<file path="config.mk">
export PLATFORM = ihp-sg13g2
export DESIGN_NAME = ppa_addsub_pipe
export DESIGN_NICKNAME = d
export VERILOG_FILES = /design/src/rtl/ppa_pkg.sv /design/src/rtl/ppa_prefix_level.sv /design/src/rtl/ppa_addsub_pipe.sv
export SDC_FILE = /design/constraint.sdc
export NUM_CORES = 1
export LEC_CHECK = 0
export ABC_CLOCK_PERIOD_IN_PS = 810
export BUFFER_PORTS_ARGS = -buffer_cell sg13g2_buf_2
export CAP_MARGIN = 20
export CORE_AREA = 25 25 125 128
export DETAILED_ROUTE_END_ITERATION = 10
export DIE_AREA = 0 0 150 153
export PLACE_DENSITY_LB_ADDON = 0.25
export SYNTH_ARGS = -nofsm -noshare
export SYNTH_HDL_FRONTEND = slang
export SYNTH_SLANG_ARGS = --single-unit
</file>
<file path="constraint.sdc">
create_clock -name clk -period 0.81 [get_ports clk]
set_input_delay 0.0405 -clock clk [delete_from_list [all_inputs] [get_ports clk]]
set_output_delay 0.0405 -clock clk [all_outputs]
set_load 0.005 [all_outputs]
</file>
<file path="src/rtl/ppa_pkg.sv">
// Shared definitions for the pipelined parallel-prefix adder/subtractor:
// operation encoding, ceil-log2 and the accept-to-valid latency helper.
package ppa_pkg;

    typedef enum logic {
        PPA_ADD = 1'b0,
        PPA_SUB = 1'b1
    } ppa_op_e;

    // Smallest r with 2^r >= n (n >= 1).
    function automatic int ppa_clog2(input int n);
        int r;
        r = 0;
        for (int i = 0; i < 31; i++) begin
            if ((1 << i) < n) begin
                r = i + 1;
            end
        end
        return r;
    endfunction

    // One register for the bitwise g/p stage, then one per group of
    // pipe_every prefix levels; the last group also produces the sum.
    function automatic int ppa_lat(input int w, input int pipe_every);
        int l;
        l = ppa_clog2(w);
        return 1 + (l + pipe_every - 1) / pipe_every;
    endfunction

endpackage

</file>
<file path="src/rtl/ppa_prefix_level.sv">
// One combinational Sklansky prefix level over a power-of-two wide g/p vector.
// At level LEVEL, every position whose bit LEVEL is set absorbs the group
// ending just below its 2^(LEVEL+1)-aligned half; all others pass through.
module ppa_prefix_level #(
    parameter int W     = 8,
    parameter int LEVEL = 0
) (
    input  logic [W-1:0] i_g,
    input  logic [W-1:0] i_p,
    output logic [W-1:0] o_g,
    output logic [W-1:0] o_p
);

    // Per-bit group combine or pass-through.
    for (genvar i = 0; i < W; i++) begin : g_bit
        if (((i >> LEVEL) & 1) == 1) begin : g_comb
            localparam int J = ((i >> (LEVEL + 1)) << (LEVEL + 1)) + (1 << LEVEL) - 1;
            assign o_g[i] = i_g[i] | (i_p[i] & i_g[J]);
            assign o_p[i] = i_p[i] & i_p[J];
        end else begin : g_pass
            assign o_g[i] = i_g[i];
            assign o_p[i] = i_p[i];
        end
    end

endmodule

</file>
<file path="src/rtl/ppa_addsub_pipe.sv">
// Pipelined Sklansky adder/subtractor with valid/ready handshake and tag.
// {out_carry, out_sum} = in_a + (in_op ? ~in_b : in_b) + in_cin.
// Optional feature: define PPA_OVF_FLAG_EN to add out_ovf (signed overflow).
module ppa_addsub_pipe
    import ppa_pkg::*;
#(
    parameter int W          = 8,
    parameter int PIPE_EVERY = 2,
    parameter int TAG_W      = 4
) (
    input  logic             clk,
    input  logic             rst,
    input  logic             in_valid,
    output logic             in_ready,
    input  logic             in_op,
    input  logic [W-1:0]     in_a,
    input  logic [W-1:0]     in_b,
    input  logic             in_cin,
    input  logic [TAG_W-1:0] in_tag,
    output logic             out_valid,
    input  logic             out_ready,
    output logic [W-1:0]     out_sum,
    output logic             out_carry,
`ifdef PPA_OVF_FLAG_EN
    output logic             out_ovf,
`endif
    output logic [TAG_W-1:0] out_tag
);

    localparam int L   = ppa_clog2(W);
    localparam int NP  = 1 << L;
    localparam int LAT = ppa_lat(W, PIPE_EVERY);
    localparam int NS  = LAT - 1;   // index of the final (sum) stage

    logic [NS:0]                 r_v;
    logic [NS:0]                 w_rdy;
    logic [NS:0]                 w_vprev;
    logic [NS:0]                 w_ld;

    logic [W-1:0]                w_bx;
    logic [W-1:0]                w_x_in;
    logic [NP-1:0]               w_g_in;
    logic [NP-1:0]               w_p_in;

    logic [NS-1:0][NP-1:0]       r_g;
    logic [NS-1:0][NP-1:0]       r_p;
    logic [NS-1:0][W-1:0]        r_x;
    logic [NS-1:0][TAG_W-1:0]    r_tag;

    logic [NS-1:0][NP-1:0]       w_stg_g;
    logic [NS-1:0][NP-1:0]       w_stg_p;
    logic [NS-1:0][W-1:0]        w_stg_x;
    logic [NS-1:0][TAG_W-1:0]    w_stg_tag;

    logic [NP-1:0]               w_gf;
    logic [W-1:0]                w_sum_nx;
    logic [W-1:0]                r_sum;
    logic                        r_carry;
    logic [TAG_W-1:0]            r_tag_out;
    logic                        w_unused_lvl;

    // Bitwise generate/propagate; carry-in is folded into bit 0 so the
    // prefix tree needs no external carry and bit 0's group propagate is 0.
    always_comb begin
        w_bx      = (ppa_op_e'(in_op) == PPA_SUB) ? ~in_b : in_b;
        w_g_in    = '0;
        w_p_in    = '0;
        w_g_in[W-1:0] = in_a & w_bx;
        w_p_in[W-1:0] = in_a ^ w_bx;
        w_x_in    = in_a ^ w_bx;
        w_g_in[0] = (in_a[0] & w_bx[0]) | ((in_a[0] ^ w_bx[0]) & in_cin);
        w_p_in[0] = 1'b0;
        w_x_in[0] = in_a[0] ^ w_bx[0] ^ in_cin;
    end

    // Backpressure chain: a stage can take new data if empty or draining.
    always_comb begin
        logic c_rdy;
        w_rdy = '0;
        c_rdy = out_ready;
        for (int i = NS; i >= 0; i--) begin
            c_rdy    = ~r_v[i] | c_rdy;
            w_rdy[i] = c_rdy;
        end
    end

    assign w_vprev  = {r_v[NS-1:0], in_valid};
    assign w_ld     = w_rdy & w_vprev;
    assign in_ready = w_rdy[0];

    // Valid bits: a ready stage takes its predecessor's valid, else holds.
    always_ff @(posedge clk) begin
        if (rst) begin
            r_v <= '0;
        end else begin
            r_v <= (w_rdy & w_vprev) | (~w_rdy & r_v);
        end
    end

    // Prefix levels; level l starts from a register whenever l is a cut point.
    for (genvar l = 0; l < L; l++) begin : g_lvl
        logic [NP-1:0] w_g_i;
        logic [NP-1:0] w_p_i;
        logic [NP-1:0] w_g_o;
        logic [NP-1:0] w_p_o;
        if ((l % PIPE_EVERY) == 0) begin : g_cut
            assign w_g_i = r_g[l / PIPE_EVERY];
            assign w_p_i = r_p[l / PIPE_EVERY];
        end else begin : g_chain
            assign w_g_i = g_lvl[l-1].w_g_o;
            assign w_p_i = g_lvl[l-1].w_p_o;
        end
        ppa_prefix_level #(
            .W     (NP),
            .LEVEL (l)
        ) u_level (
            .i_g (w_g_i),
            .i_p (w_p_i),
            .o_g (w_g_o),
            .o_p (w_p_o)
        );
    end

    assign w_stg_g[0]   = w_g_in;
    assign w_stg_p[0]   = w_p_in;
    assign w_stg_x[0]   = w_x_in;
    assign w_stg_tag[0] = in_tag;

    // Inputs of intermediate stages: output of the last level of the group.
    for (genvar s = 1; s < NS; s++) begin : g_stg
        assign w_stg_g[s]   = g_lvl[s*PIPE_EVERY-1].w_g_o;
        assign w_stg_p[s]   = g_lvl[s*PIPE_EVERY-1].w_p_o;
        assign w_stg_x[s]   = r_x[s-1];
        assign w_stg_tag[s] = r_tag[s-1];
    end

    // After the last level every w_gf[i] is the carry out of bit i.
    assign w_gf         = g_lvl[L-1].w_g_o;
    assign w_sum_nx     = r_x[NS-1] ^ {w_gf[W-2:0], 1'b0};
    assign w_unused_lvl = ^{g_lvl[L-1].w_p_o, w_gf};

    // Datapath registers, loaded only when the stage accepts a valid op.
    always_ff @(posedge clk) begin
        for (int s = 0; s < NS; s++) begin
            if (w_ld[s]) begin
                r_g[s]   <= w_stg_g[s];
                r_p[s]   <= w_stg_p[s];
                r_x[s]   <= w_stg_x[s];
                r_tag[s] <= w_stg_tag[s];
            end
        end
        if (w_ld[NS]) begin
            r_sum     <= w_sum_nx;
            r_carry   <= w_gf[W-1];
            r_tag_out <= r_tag[NS-1];
        end
    end

`ifdef PPA_OVF_FLAG_EN
    logic r_ovf;

    // Signed overflow: carry into the MSB differs from carry out of it.
    always_ff @(posedge clk) begin
        if (w_ld[NS]) begin
            r_ovf <= w_gf[W-1] ^ w_gf[W-2];
        end
    end

    assign out_ovf = r_v[NS] & r_ovf;
`endif

    // Data registers are unreset, so outputs read zero whenever empty.
    assign out_valid = r_v[NS];
    assign out_sum   = r_v[NS] ? r_sum     : '0;
    assign out_carry = r_v[NS] & r_carry;
    assign out_tag   = r_v[NS] ? r_tag_out : '0;

endmodule

</file>
; Word level (Yosys, flattened, before mapping)
; Index checks and enable logic that the tools add are counted.
[op_classes]
n_mux = 3
bitwise = 49
[ops]
columns = cell, n
row1 = bitwise AND 1 bit, 20
row2 = 2-to-1 mux 8 bit, 2
row3 = bitwise OR 1 bit, 16
row4 = XOR 8 bit, 2
row5 = bitwise AND 8 bit, 1
row6 = inverter 8 bit, 1
row7 = bitwise AND 3 bit, 2
row8 = 2-to-1 mux 4 bit, 1
row9 = inverter 1 bit, 3
row10 = inverter 3 bit, 1
row11 = bitwise OR 3 bit, 1
row12 = XOR 1 bit, 2
[totals]
register_bits = 67
output_inout_bits = 15
elab_cells = 64

; Logic depth before layout (Yosys ltp)
; Gate-level depths: netlist of the first run.
[depth]
depth_word = 7
ltp_mapped = 6

; By module
; Synthesis of the first run repeated with hierarchy kept, for this count alone.
[unflattened]
hier_cells = 242
area_unflattened_um2 = 5477.7
[by_module_without_submodules]
columns = mod, instances, cells_per_inst, area_each_um2, seq_area_each_um2
row1 = ppa_addsub_pipe, 1, 194, 5042.2, 3135.3
row2 = ppa_prefix_level, 3, 16, 145.2, 0.0

; Worst setup path before layout of the first run
; OpenSTA, ideal clock, no wires.
[synth_path]
kind = register to register
startpoint = register r_v[2]
endpoint = register r_x[5] (netlist name)
setup_ps = 127
arrival_ps = 717
required_time_ps = 683
setup_slack_ps = -34
stages_incl_launch_ff = 7
period_less_slack_ps = 844
cell_sequence = dfrbpq_1 -> nand2b_2 -> o21ai_1 -> buf_8 -> buf_16 -> nand2_2 -> o21ai_1
[synth_via]
elab_chain_cells = 5
[synth_lines]
columns = item, line
row1 = "start, declared", ppa_addsub_pipe.sv:35  ; logic [NS:0] r_v;
row2 = "start signal, assigned", ppa_addsub_pipe.sv:96  ; r_v <= (w_rdy & w_vprev) | (~w_rdy & r_v);
row3 = inverter 1 bit, ppa_addsub_pipe.sv:82  ; c_rdy = ~r_v[i] | c_rdy;
row4 = bitwise OR 1 bit (3 in a row), ppa_addsub_pipe.sv:82
row5 = bitwise AND 3 bit, ppa_addsub_pipe.sv:88  ; assign w_ld = w_rdy & w_vprev;
row6 = "end signal, assigned by index", ppa_addsub_pipe.sv:148  ; r_x[s] <= w_stg_x[s];
row7 = "end, declared", ppa_addsub_pipe.sv:47  ; logic [NS-1:0][W-1:0] r_x;
; No other way between the ends.
; A chain may end at the register's enable or synchronous reset.

; Final worst setup path of the first run
[layout_path]
startpoint = register r_v[1]
endpoint = register r_g, in the netlist g_lvl[2].w_g_i[4]
[layout_via]
elab_chain_cells = 3
[layout_lines]
columns = item, line
row1 = inverter 1 bit, ppa_addsub_pipe.sv:82
row2 = bitwise OR 1 bit, ppa_addsub_pipe.sv:82
row3 = bitwise AND 3 bit, ppa_addsub_pipe.sv:88
row4 = "end signal, assigned by index", ppa_addsub_pipe.sv:146  ; r_g[s] <= w_stg_g[s];
row5 = "end, declared", ppa_addsub_pipe.sv:45  ; logic [NS-1:0][NP-1:0] r_g;
; No other way between the ends.

==> qor.yml, run 1 <==
power_and_ir_drop:
  peakVddDrop_v: 0.007455
  fin_total_pwr_mw: 8.413
  leakagePower_nw: 223.9
  p_per_area_nw_per_um2: 1143
placed_design:
  place_congestion: 0.5219
  dp_hpwl_um: 5703
  portBuffers: 40
worst_setup_path:
  criticalPathCategory: "flip-flop to flip-flop"
  crit_buf_inv: 3
  cp.arrival_ns: 1.15
  crit_fanout: 8
  required_ns: 1.02
  worstPathCellList: "buf_1, nand3b_1, nand2_2, buf_8, buf_16, mux2_1"
  critPathLaunchType: "flip-flop"
  worstSetupEndpointType: "flip-flop"
  slowest_stage: "dfrbpq_2"
  cpLargestDelayFamily: "buffers and inverters"
  crit_cells: 6
  cpPeakStageDelay_ns: 0.19
  rr_worst_depth: 6
grt:
  grt_pass1_vias: 2106
  grt_max_degree: 17
  grt_first_pass_wirelength_um: 12660
  antenna_found_initial: 0
  track_usage: 0.05029
  overflow: 0
route:
  wl_um: 8085
  routedWlPerCell_um: 19.34
  dr.pass1.iters: 4
  drt_first_iter_violations: 57
  ant_nets: 0
  viasPerCell: 4.608
  vias: 1926
  drc_errors: 0
yosys:
  synth_common_cells: "dfrbpq_1, o21ai_1, nand2_1, mux2_1"
  synth.most_common_cell: "dfrbpq_1"
  synthTopCellsByArea: "dfrbpq_1, mux2_1, o21ai_1"
  synth_ff_type: "dfrbpq_1"
  synth-seq-cells: 59
  ys_types: 25
  yosysTopAreaCell: "dfrbpq_1"
  syn_area_um2: 4904
  synth-seq-area-share: 0.5894
  netlist_instances: 233
  yosysTopAreaCellShare: 0.5894
  ys_warn_count: 1
  postSynthAreaPerCell_um2: 21.05
finish:
  antennaDiodeCount: 0
  final_util: 0.7538
  drive_above_1_share: 0.2751
  area_growth_pct: 50.09
  nFillCells: 399
  fin_nets: 431
die:
  core_um2: 9765
  rows: 26
  die_h_um: 153
  die_area_um2: 22950
  io_pins: 41
  initial_utilization: 0.5022
  dieWidth_um: 150
  tapCellCount: 0
sta:
  fin_crit_sh: 1.162
  skew_ns: 0.003380
  drv_fanout: 1
  maxSlewHeadroom: 0.9247
  fin_ws_ns: -0.1313
  slew_violations: 0
  worst_slew_pin_slew_ns: 0.1887
  setup-violations-final: 68
  rsz0062_at_grt: "yes"
  hold_viol: 0
  final.min_clock_period_ns: 0.9413
  max_freq_mhz: 1062
cts:
  numCtsBuffers: 17
  cts_tree: "built"
  cts_sinks: 59
  clk_latency_ns: 0.33
  cts.reportedPaths.clkPinSlew_ns: 0.03
  root_buffer: "buf_4"
  cts_buffer_depth: 2
  cts_max_level: 4
status:
  outcome: "finished with violations"
  violations: "fanout limit, setup timing"
hold_path:
  hold_path_depth: 4
  min_path_type: "input port to flip-flop"
flow_run:
  maxCapViolCount: 0
==> metal layers <==
metal	vias to the layer above	wire, um	GRT usage
Metal1	1129	-	-
Metal2	785	4569	0.1199
Metal3	12	3449	0.08371
Metal4	0	67	0.0007862
Metal5	-	0	0
==> tightest hold or removal path, cell delays in order <==
cell	delay [ns]
buf_2	0.06
xor2_1	0.08
xnor2_1	0.09
o21ai_1	0.05
==> worst paths after layout <==
path | startpoint | endpoint | slack, ns
min reg2reg | r_sum[1] | r_sum[1] | 0.28
max reg2reg | r_v[1] | g_lvl[2].w_g_i[4] | -0.13
min | in_b[5] | r_x[5] | 0.02
max | r_v[1] | g_lvl[2].w_g_i[4] | -0.13
==> logic make-up (layout without fill, tap and decap cells) <==
kind of cell | count (synthesis) | after routing | share of synthesized area
and+or+nand+nor | 64 | 64 | 0.1147
AOI/OAI and AO/OA | 44 | 44 | 0.08360
DFF | 59 | 59 | 0.5894
muxes | 25 | 25 | 0.09249
xor gates and xnor gates | 24 | 24 | 0.07103
buffers and inverters | 16 | 143 | 0.04736
other | 1 | 59 | 0.001480
==> flip-flops by register name (all words and copies together) (netlist names) <==
register     flops
r_tag            8
r_sum            8
r_tag_out        4
g_lvl.w_p_i      3
g_lvl.w_g_i     16
r_carry          1
r_x             16
r_v              3
==> power by group <==
group / internal [mW] / switching [mW]
logic: 0.635 / 0.350
clock network: 1.64 / 0.851
registers: 4.69 / 0.243
==> metrics by stage <==
| stage | cells | setup WS, ns | hold WS [ns] | area (um^2) | TNS (ns) |
|---|---|---|---|---|---|
| after global placement | 349 | -0.08939 | 0.1740 | 5864 | -2.625 |
| after global routing | 418 | -0.1854 | 0.01828 | 7361 | -8.449 |
| final | 418 | -0.1313 | 0.01896 | 7361 | -5.138 |
| after CTS | 416 | -0.1079 | 0.003426 | 7190 | -3.696 |
| after detailed placement | 349 | -0.1345 | 0.1809 | 5864 | -4.115 |
| after floorplan | 291 | 0.008416 | 0.09318 | 5333 | 0 |
==> final cells by class <==
class,count,area (um^2),area share
Sequential cell,59,2894,0.3931
Clock buffer,27,464.5,0.06310
Tie cell,59,428.2,0.05817
Timing Repair Buffer,106,1698,0.2307
Clock inverter,5,27.22,0.003697
Multi-Input combinational cell,157,1822,0.2475
Inverter,5,27.22,0.003697
==> timing repair <==
item / 4_1_cts / 5_1_grt
hold endpoints to repair: 22 / 0
gates resized for setup: 40 / 13
gates cloned: 0 / 0
setup buffers: 10 / 5
pin swaps: 11 / 2
endpoints found under the setup margin: 62 / 71
hold buffers: 25 / 0
==> layout by cell type (no fill, tap or decap), drive strengths merged <==
cell	n
xnor2	14
dfrbpq	59
nand3b	1
buf	108
and2	13
nand3	1
a22oi	2
nand2	42
a21oi	9
o21ai	31
or2	1
xor2	10
nor2	2
tiehi	59
inv	10
dlygate4sd3	25
a21o	2
nand4	1
mux2	25
nand2b	3
No activity file was read; power rests on OpenSTA's default activity.
==> run 2: changes to the inputs <==
Settings changed: ABC_AREA from default to 1.
==> run 2 against run 1 <==
  * The flow still finishes with violations (fanout limit, setup timing)
  * Power down 2.5%
  * First-iteration DRC count rose by 33%
  * Sequential power decreased by 4%
  * Die area is the same
  * Area after synthesis rose by 1.2%
  * Synthesized cell count up 24%
  * Sequential share of layout area grew 0.62 points
  * Final area fell by 1.6%
  * Wire length grew 9.1%
  * Worst setup slack gained 0.0033 ns
  * Critical endpoint is now in_ready
  * Largest power group unchanged
==> qor.yml, run 2 <==
power_and_ir_drop:
  peakVddDrop_v: 0.01799  # was 0.007455 V
  switchingPower_mw: 1.490  # was 1.444 mW
  leakagePower_nw: 221.5  # was 223.9 nW
  switching_share: 0.1816  # was 0.1716
  p_per_area_nw_per_um2: 1133  # was 1143 nW/um^2
  power_frac_clock: 0.304  # was 0.296
  power_frac_comb: 0.115  # was 0.117
  p_int_mw: 6.714  # was 6.969 mW
  power_frac_seq: 0.581  # was 0.587
grt:
  overflow: 0  # unchanged
  antenna_found_initial: 0  # unchanged
  track_usage: 0.05642  # was 0.05029
  use_metal3: 0.07856  # was 0.08371
  grt.busiest_layer: "Metal2"  # unchanged
  grt_max_degree: 17  # unchanged
  grt_first_pass_wirelength_um: 14270  # was 12,660 um
  metal2_usage: 0.1529  # was 0.1199
  grt_pass1_vias: 2295  # was 2,106
  globalRoutemetal4Util: 0.001769  # was 0.0007862
sta:
  skew_ns: 0.003969  # was 0.003380 ns
  setup-violations-final: 66  # was 68
  worst_slew_pin_slew_ns: 0.1863  # was 0.1887 ns
  maxSlewHeadroom: 0.9257  # was 0.9247
  hold_viol: 0  # unchanged
  tns_ns: -4.802  # was -5.138 ns
  final.min_clock_period_ns: 0.9380  # was 0.9413 ns
  slew_violations: 0  # unchanged
  fin_ws_ns: -0.1280  # was -0.1313 ns
  max_freq_mhz: 1066  # was 1062 MHz
  fin_crit_sh: 1.158  # was 1.162
  drv_fanout: 1  # unchanged
  rsz0062_at_grt: "yes"  # unchanged
yosys:
  synth_common_cells: "dfrbpq_1, nand2_1, inv_1, o21ai_1, a21oi_1"  # was dfrbpq_1, o21ai_1, nand2_1, mux2_1
  syn_area_um2: 4962  # was 4904 um^2
  synth-seq-area-share: 0.5824  # was 0.5894
  synthTopCellsByArea: "dfrbpq_1, nand2_1, o21ai_1"  # was dfrbpq_1, mux2_1, o21ai_1
  synth.most_common_cell: "dfrbpq_1"  # unchanged
  synth_ff_type: "dfrbpq_1"  # unchanged
  yosysTopAreaCell: "dfrbpq_1"  # unchanged
  netlist_instances: 290  # was 233
  ys_warn_count: 1  # unchanged
  synth-seq-cells: 59  # unchanged
  yosysTopAreaCellShare: 0.5824  # was 0.5894
  postSynthAreaPerCell_um2: 17.11  # was 21.05 um^2
  ys_types: 23  # was 25
route:
  drt_first_iter_violations: 76  # was 57
  routedWlPerCell_um: 19.09  # was 19.34 um
  viasPerCell: 4.701  # was 4.608
  drc_errors: 0  # unchanged
  ant_nets: 0  # unchanged
  wl_um: 8821  # was 8085 um
  vias: 2172  # was 1,926
  dr.pass1.iters: 4  # unchanged
finish:
  area_growth_pct: 45.96  # was 50.09%
  final_cell_mix: "tiehi, dfrbpq_1, inv_1, buf_2, nand2_1"  # was tiehi, dfrbpq_1, buf_2
  nFillCells: 423  # was 399
  fin_nets: 475  # was 431
  antennaDiodeCount: 0  # unchanged
  drive_above_1_share: 0.2532  # was 0.2751
  final_common_cell: "tiehi"  # unchanged
  final_cells: 462  # was 418
status:
  outcome: "finished with violations"  # unchanged
  violations: "fanout limit, setup timing"  # unchanged
cts:
  numCtsBuffers: 17  # unchanged
  cts.reportedPaths.clkPinSlew_ns: 0.03  # about the same
  cts_sinks: 59  # unchanged
  root_buffer: "buf_4"  # unchanged
  cts_max_level: 4  # unchanged
  cts_buffer_depth: 2  # unchanged
  clk_latency_ns: 0.33  # about the same
  cts_tree: "built"  # unchanged
worst_setup_path:
  critPathLaunchType: "flip-flop"  # unchanged
  worstSetupEndpointType: "output port"  # was flip-flop
  criticalPathCategory: "flip-flop to output port"  # was flip-flop to flip-flop
  required_ns: 0.77  # was 1.02 ns
  crit_fanout: 3  # was 8
  cp.arrival_ns: 0.90  # was 1.15 ns
  rr_worst_depth: 6  # unchanged
die:
  rows: 26  # unchanged
  die_area_um2: 22950  # unchanged
  core_um2: 9765  # unchanged
  initial_utilization: 0.5082  # was 0.5022
  dieWidth_um: 150  # unchanged
  tapCellCount: 0  # unchanged
  die_h_um: 153  # unchanged
  io_pins: 41  # unchanged
placed_design:
  dp_cells: 403  # was 349
  portBuffers: 40  # unchanged
  dp_hpwl_um: 6363  # was 5703 um
  place_congestion: 0.5015  # was 0.5219
  post-place-ws_ns: -0.09144  # was -0.1345 ns
hold_path:
  min_path_type: "input port to flip-flop"  # unchanged
  hold_path_depth: 5  # was 4
flow_run:
  maxCapViolCount: 0  # unchanged
run 2: area by class of cell:
cell class | count | area [um^2] | area share
tie cells | 59 | 428.2 | 0.05912
multi-input cells | 177 | 1814 | 0.2505
inverters | 42 | 250.4 | 0.03457
flip-flops and latches | 59 | 2892 | 0.3993
repair buffers | 93 | 1366 | 0.1886
clock buffers | 27 | 464.5 | 0.06413
clock inverters | 5 | 27.22 | 0.003758
run 2: cells by family (layout without fill, tap and decap cells):
kind of cell / count (synthesis) / in the layout / share of synthesized area
buffers and inverters: 53 / 167 / 0.07313
DFF: 59 / 59 / 0.5824
AOI/OAI and AO/OA: 54 / 54 / 0.09872
and+or+nand+nor: 96 / 96 / 0.1572
muxes: 11 / 11 / 0.04022
other: 1 / 59 / 0.001463
xor gates and xnor gates: 16 / 16 / 0.04680
run 2: path summary, 6_finish.rpt:
check                                  startpoint           endpoint  slack (ns)
worst max register to register             r_v[2]             r_x[5]       -0.12
worst max-delay path                       r_v[2]           in_ready       -0.13
worst min register to register  g_lvl[0].w_g_i[0]  g_lvl[0].w_g_i[0]        0.29
worst min-delay path                      in_b[2]  g_lvl[0].w_g_i[2]       0.009
run 2: power by group through the flow:
stage	combinational (mW)	sequential, mW	clock (mW)
2_1_floorplan	0.522	4.72	0
3_3_place_gp	0.701	4.77	0
3_5_place_dp	0.726	4.79	0
4_1_cts	0.896	4.76	2.54
5_1_grt	1.05	4.81	2.69
6_report	0.943	4.76	2.50
run 2: metrics by stage:
step / hold slack (ns) / area (um^2) / power [mW] / util
finish: 0.009256 / 7243 / 8.204 / 0.7417
global route: 0.008653 / 7243 / 8.552 / 0.7417
CTS: 0.002573 / 7120 / 8.201 / 0.7291
detailed placement: 0.1728 / 5926 / 5.512 / 0.6068
global placement: 0.1772 / 5926 / 5.472 / 0.6068
floorplan: 0.09318 / 5385 / 5.237 / -
run 2: timing repair:
item / 4_1_cts / 5_1_grt
pin swaps: 9 / 4
gates resized for setup: 50 / 15
hold buffers: 18 / 0
setup buffers: 6 / 3
cloned: 0 / 0
setup endpoints to repair: 69 / 71
endpoints found under the hold margin: 23 / 0
run 2: worst max-delay path, stage by stage (launching register included):
cell and delay [ns]:
dfrbpq_2 0.19, nand3_1 0.15, nor2_2 0.11, inv_2 0.05
buf_2 0.08
run 2: per-layer routing:
| metal | wire, um | part of all wire | vias up |
|---|---|---|---|
| Metal5 | 0 | 0 | - |
| Metal4 | 195 | 0.022 | 0 |
| Metal3 | 3455 | 0.39 | 31 |
| Metal2 | 5169 | 0.59 | 901 |
| Metal1 | - | - | 1240 |
==> run 3: changes to the inputs <==
==> constraint.sdc (replaced) <==
create_clock -name clk -period 0.81 [get_ports clk]
set_input_delay 0.1215 -clock clk [delete_from_list [all_inputs] [get_ports clk]]
set_output_delay 0.1215 -clock clk [all_outputs]
set_load 0.02 [all_outputs]
==> run 3 against run 2 <==
  * The flow still finishes with violations (fanout limit, setup timing)
  * Non-clock buffer count rose by 6
  * Maximum frequency down 6.8%
  * Register-to-register slack worse by 0.06 ns
  * Critical endpoint is now out_tag[3]
  * Highest routed layer unchanged
==> qor.yml, run 3 (synthesis gave the netlist of run 2 again) <==
status:
  outcome: "finished with violations"  # unchanged
  violations: "fanout limit, setup timing"  # unchanged
route:
  vias: 2135  # was 2,172
  drt_first_iter_violations: 50  # was 76
  routedWlPerCell_um: 17.84  # was 19.09 um
  viasPerCell: 4.562  # was 4.701
  ant_nets: 0  # unchanged
  wl_um: 8347  # was 8821 um
  drc_errors: 0  # unchanged
  dr.pass1.iters: 4  # unchanged
finish:
  ff_latch_area_um2: 2892  # unchanged
  drive_above_1_share: 0.2991  # was 0.2532
  final_common_cell: "tiehi"  # unchanged
  fin_nets: 481  # was 475
  final_cell_mix: "tiehi, dfrbpq_1, buf_8"  # was tiehi, dfrbpq_1, inv_1, buf_2, nand2_1
  final_util: 0.7702  # was 0.7417
  nFillCells: 401  # was 423
  final_cells: 468  # was 462
  antennaDiodeCount: 0  # unchanged
  multiInputGateArea_um2: 1820  # was 1814 um^2
  area_growth_pct: 51.55  # was 45.96%
worst_setup_path:
  critPathLaunchType: "flip-flop"  # unchanged
  endpoint: "out_tag[3]"  # was in_ready
  criticalPathCategory: "flip-flop to output port"  # unchanged
  cpPeakStageDelay_ns: 0.19  # about the same
  crit_start: "r_v[2]"  # unchanged
  crit_fanout: 8  # was 3
  worstPathCellList: "buf_8, buf_16, buf_16, nand2_2, inv_2, buf_8"  # was nand3_1, nor2_2, inv_2, buf_2
  rr_worst_depth: 8  # was 6
  required_ns: 0.69  # was 0.77 ns
  r2r_slack_ns: -0.18  # was -0.12 ns
  r2r_start: "r_v[2]"  # unchanged
  cp.arrival_ns: 0.89  # was 0.90 ns
  worstSetupEndpointType: "output port"  # unchanged
  slowest_stage: "dfrbpq_2"  # unchanged
  r2r_end: "r_x[4]"  # was r_x[5]
sta:
  drv_fanout: 1  # unchanged
  max_freq_mhz: 993.5  # was 1066 MHz
  setup-violations-final: 71  # was 66
  hold_viol: 0  # unchanged
  skew_ns: 0.006920  # was 0.003969 ns
  maxSlewHeadroom: 0.9253  # was 0.9257
  rsz0062_at_grt: "yes"  # unchanged
  fin_ws_ns: -0.1965  # was -0.1280 ns
  final.min_clock_period_ns: 1.007  # was 0.9380 ns
  slew_violations: 0  # unchanged
  fin_crit_sh: 1.243  # was 1.158
  worst_slew_pin_slew_ns: 0.1872  # was 0.1863 ns
die:
  initial_utilization: 0.5082  # unchanged
  die_area_um2: 22950  # unchanged
  die_h_um: 153  # unchanged
  io_pins: 41  # unchanged
  core_um2: 9765  # unchanged
  dieWidth_um: 150  # unchanged
  tapCellCount: 0  # unchanged
  rows: 26  # unchanged
cts:
  numCtsBuffers: 17  # unchanged
  cts.reportedPaths.clkPinSlew_ns: 0.03  # about the same
  cts_sinks: 59  # unchanged
  root_buffer: "buf_4"  # unchanged
  cts_tree: "built"  # unchanged
  cts_buffer_depth: 2  # unchanged
  clk_latency_ns: 0.33  # about the same
  cts_max_level: 4  # unchanged
power_and_ir_drop:
  leakagePower_nw: 213.2  # was 221.5 nW
  peakVddDrop_v: 0.007470  # was 0.01799 V
  p_per_area_nw_per_um2: 1092  # was 1133 nW/um^2
placed_design:
  dp_hpwl_um: 6004  # was 6363 um
  portBuffers: 40  # unchanged
  place_congestion: 0.5055  # was 0.5015
  dp_cells: 412  # was 403
grt:
  grt_max_degree: 17  # unchanged
  grt_pass1_vias: 2204  # was 2,295
  antenna_found_initial: 0  # unchanged
  grt_first_pass_wirelength_um: 13440  # was 14,270 um
  track_usage: 0.05335  # was 0.05642
  overflow: 0  # unchanged
flow_run:
  maxCapViolCount: 0  # unchanged
hold_path:
  min_path_type: "input port to flip-flop"  # unchanged
## run 3: changes by cell type in the layout (fill, tap and decap cells not counted), sizes merged
| cell | delta |
|---|---|
| dlygate4sd3 | -10 |
| buf | +16 |
## run 3: final cells by class
| type | count | area share |
|---|---|---|
| Clock buffer | 27 | 0.06176 |
| Clock inverter | 5 | 0.003619 |
| Tie cell | 59 | 0.05694 |
| Inverter | 42 | 0.03643 |
| Multi-Input combinational cell | 177 | 0.2420 |
| Sequential cell | 59 | 0.3846 |
| Timing Repair Buffer | 99 | 0.2147 |
## run 3: worst min-delay path by stage
stage	startpoint	endpoint	slack, ns	cells past startpoint
2_1_floorplan	rst	r_v[2]	0.17	1
3_3_place_gp	rst	r_v[2]	0.25	2
3_5_place_dp	rst	r_v[1]	0.25	2
4_1_cts	in_a[1]	g_lvl[0].w_g_i[1]	0.02	4
5_1_grt	in_a[6]	g_lvl[0].w_g_i[6]	0.02	4
6_report	in_cin	g_lvl[0].w_g_i[0]	0.04	3
## run 3: timing repair
| item | 4_1_cts | 5_1_grt |
|---|---|---|
| resized for setup | 88 | 20 |
| endpoints found under the setup margin | 65 | 71 |
| hold buffers | 8 | 0 |
| pin swaps | 8 | 8 |
| endpoints found under the hold margin | 9 | 0 |
| setup buffers | 10 | 7 |
## run 3: through the flow
step           cell area (um^2)  power [mW]  setup TNS (ns)  hold WS, ns  setup slack [ns]
2_1_floorplan              5420       5.262         -0.9748       0.1742          -0.04603
3_3_place_gp               5966       5.474          -3.008       0.2521           -0.1093
3_5_place_dp               5966       5.512          -4.007       0.2530           -0.1331
4_1_cts                    7321       8.218          -9.230      0.02461           -0.2140
5_1_grt                    7521       8.582          -14.74      0.02083           -0.2611
6_report                   7521       8.215          -9.604      0.03545           -0.1965
## run 3: worst max-delay path, delay by kind of cell, from the launching register on
family        cells  cell delay (ns)
flops             1             0.19
simple gates      1             0.05
buf+inv           5             0.33
## run 3: metal layers
metal   wire [um]  up-vias  GRT usage
Metal4         58        0          0
Metal1          -     1253          -
Metal3       3598       13    0.08137
Metal5          0        -          0
Metal2       4690      869     0.1374
## run 3: power breakdown
part	switching (mW)	internal, mW	total, mW
combinational	0.425	0.546	0.971
sequential	0.201	4.56	4.76
clock	0.841	1.64	2.48
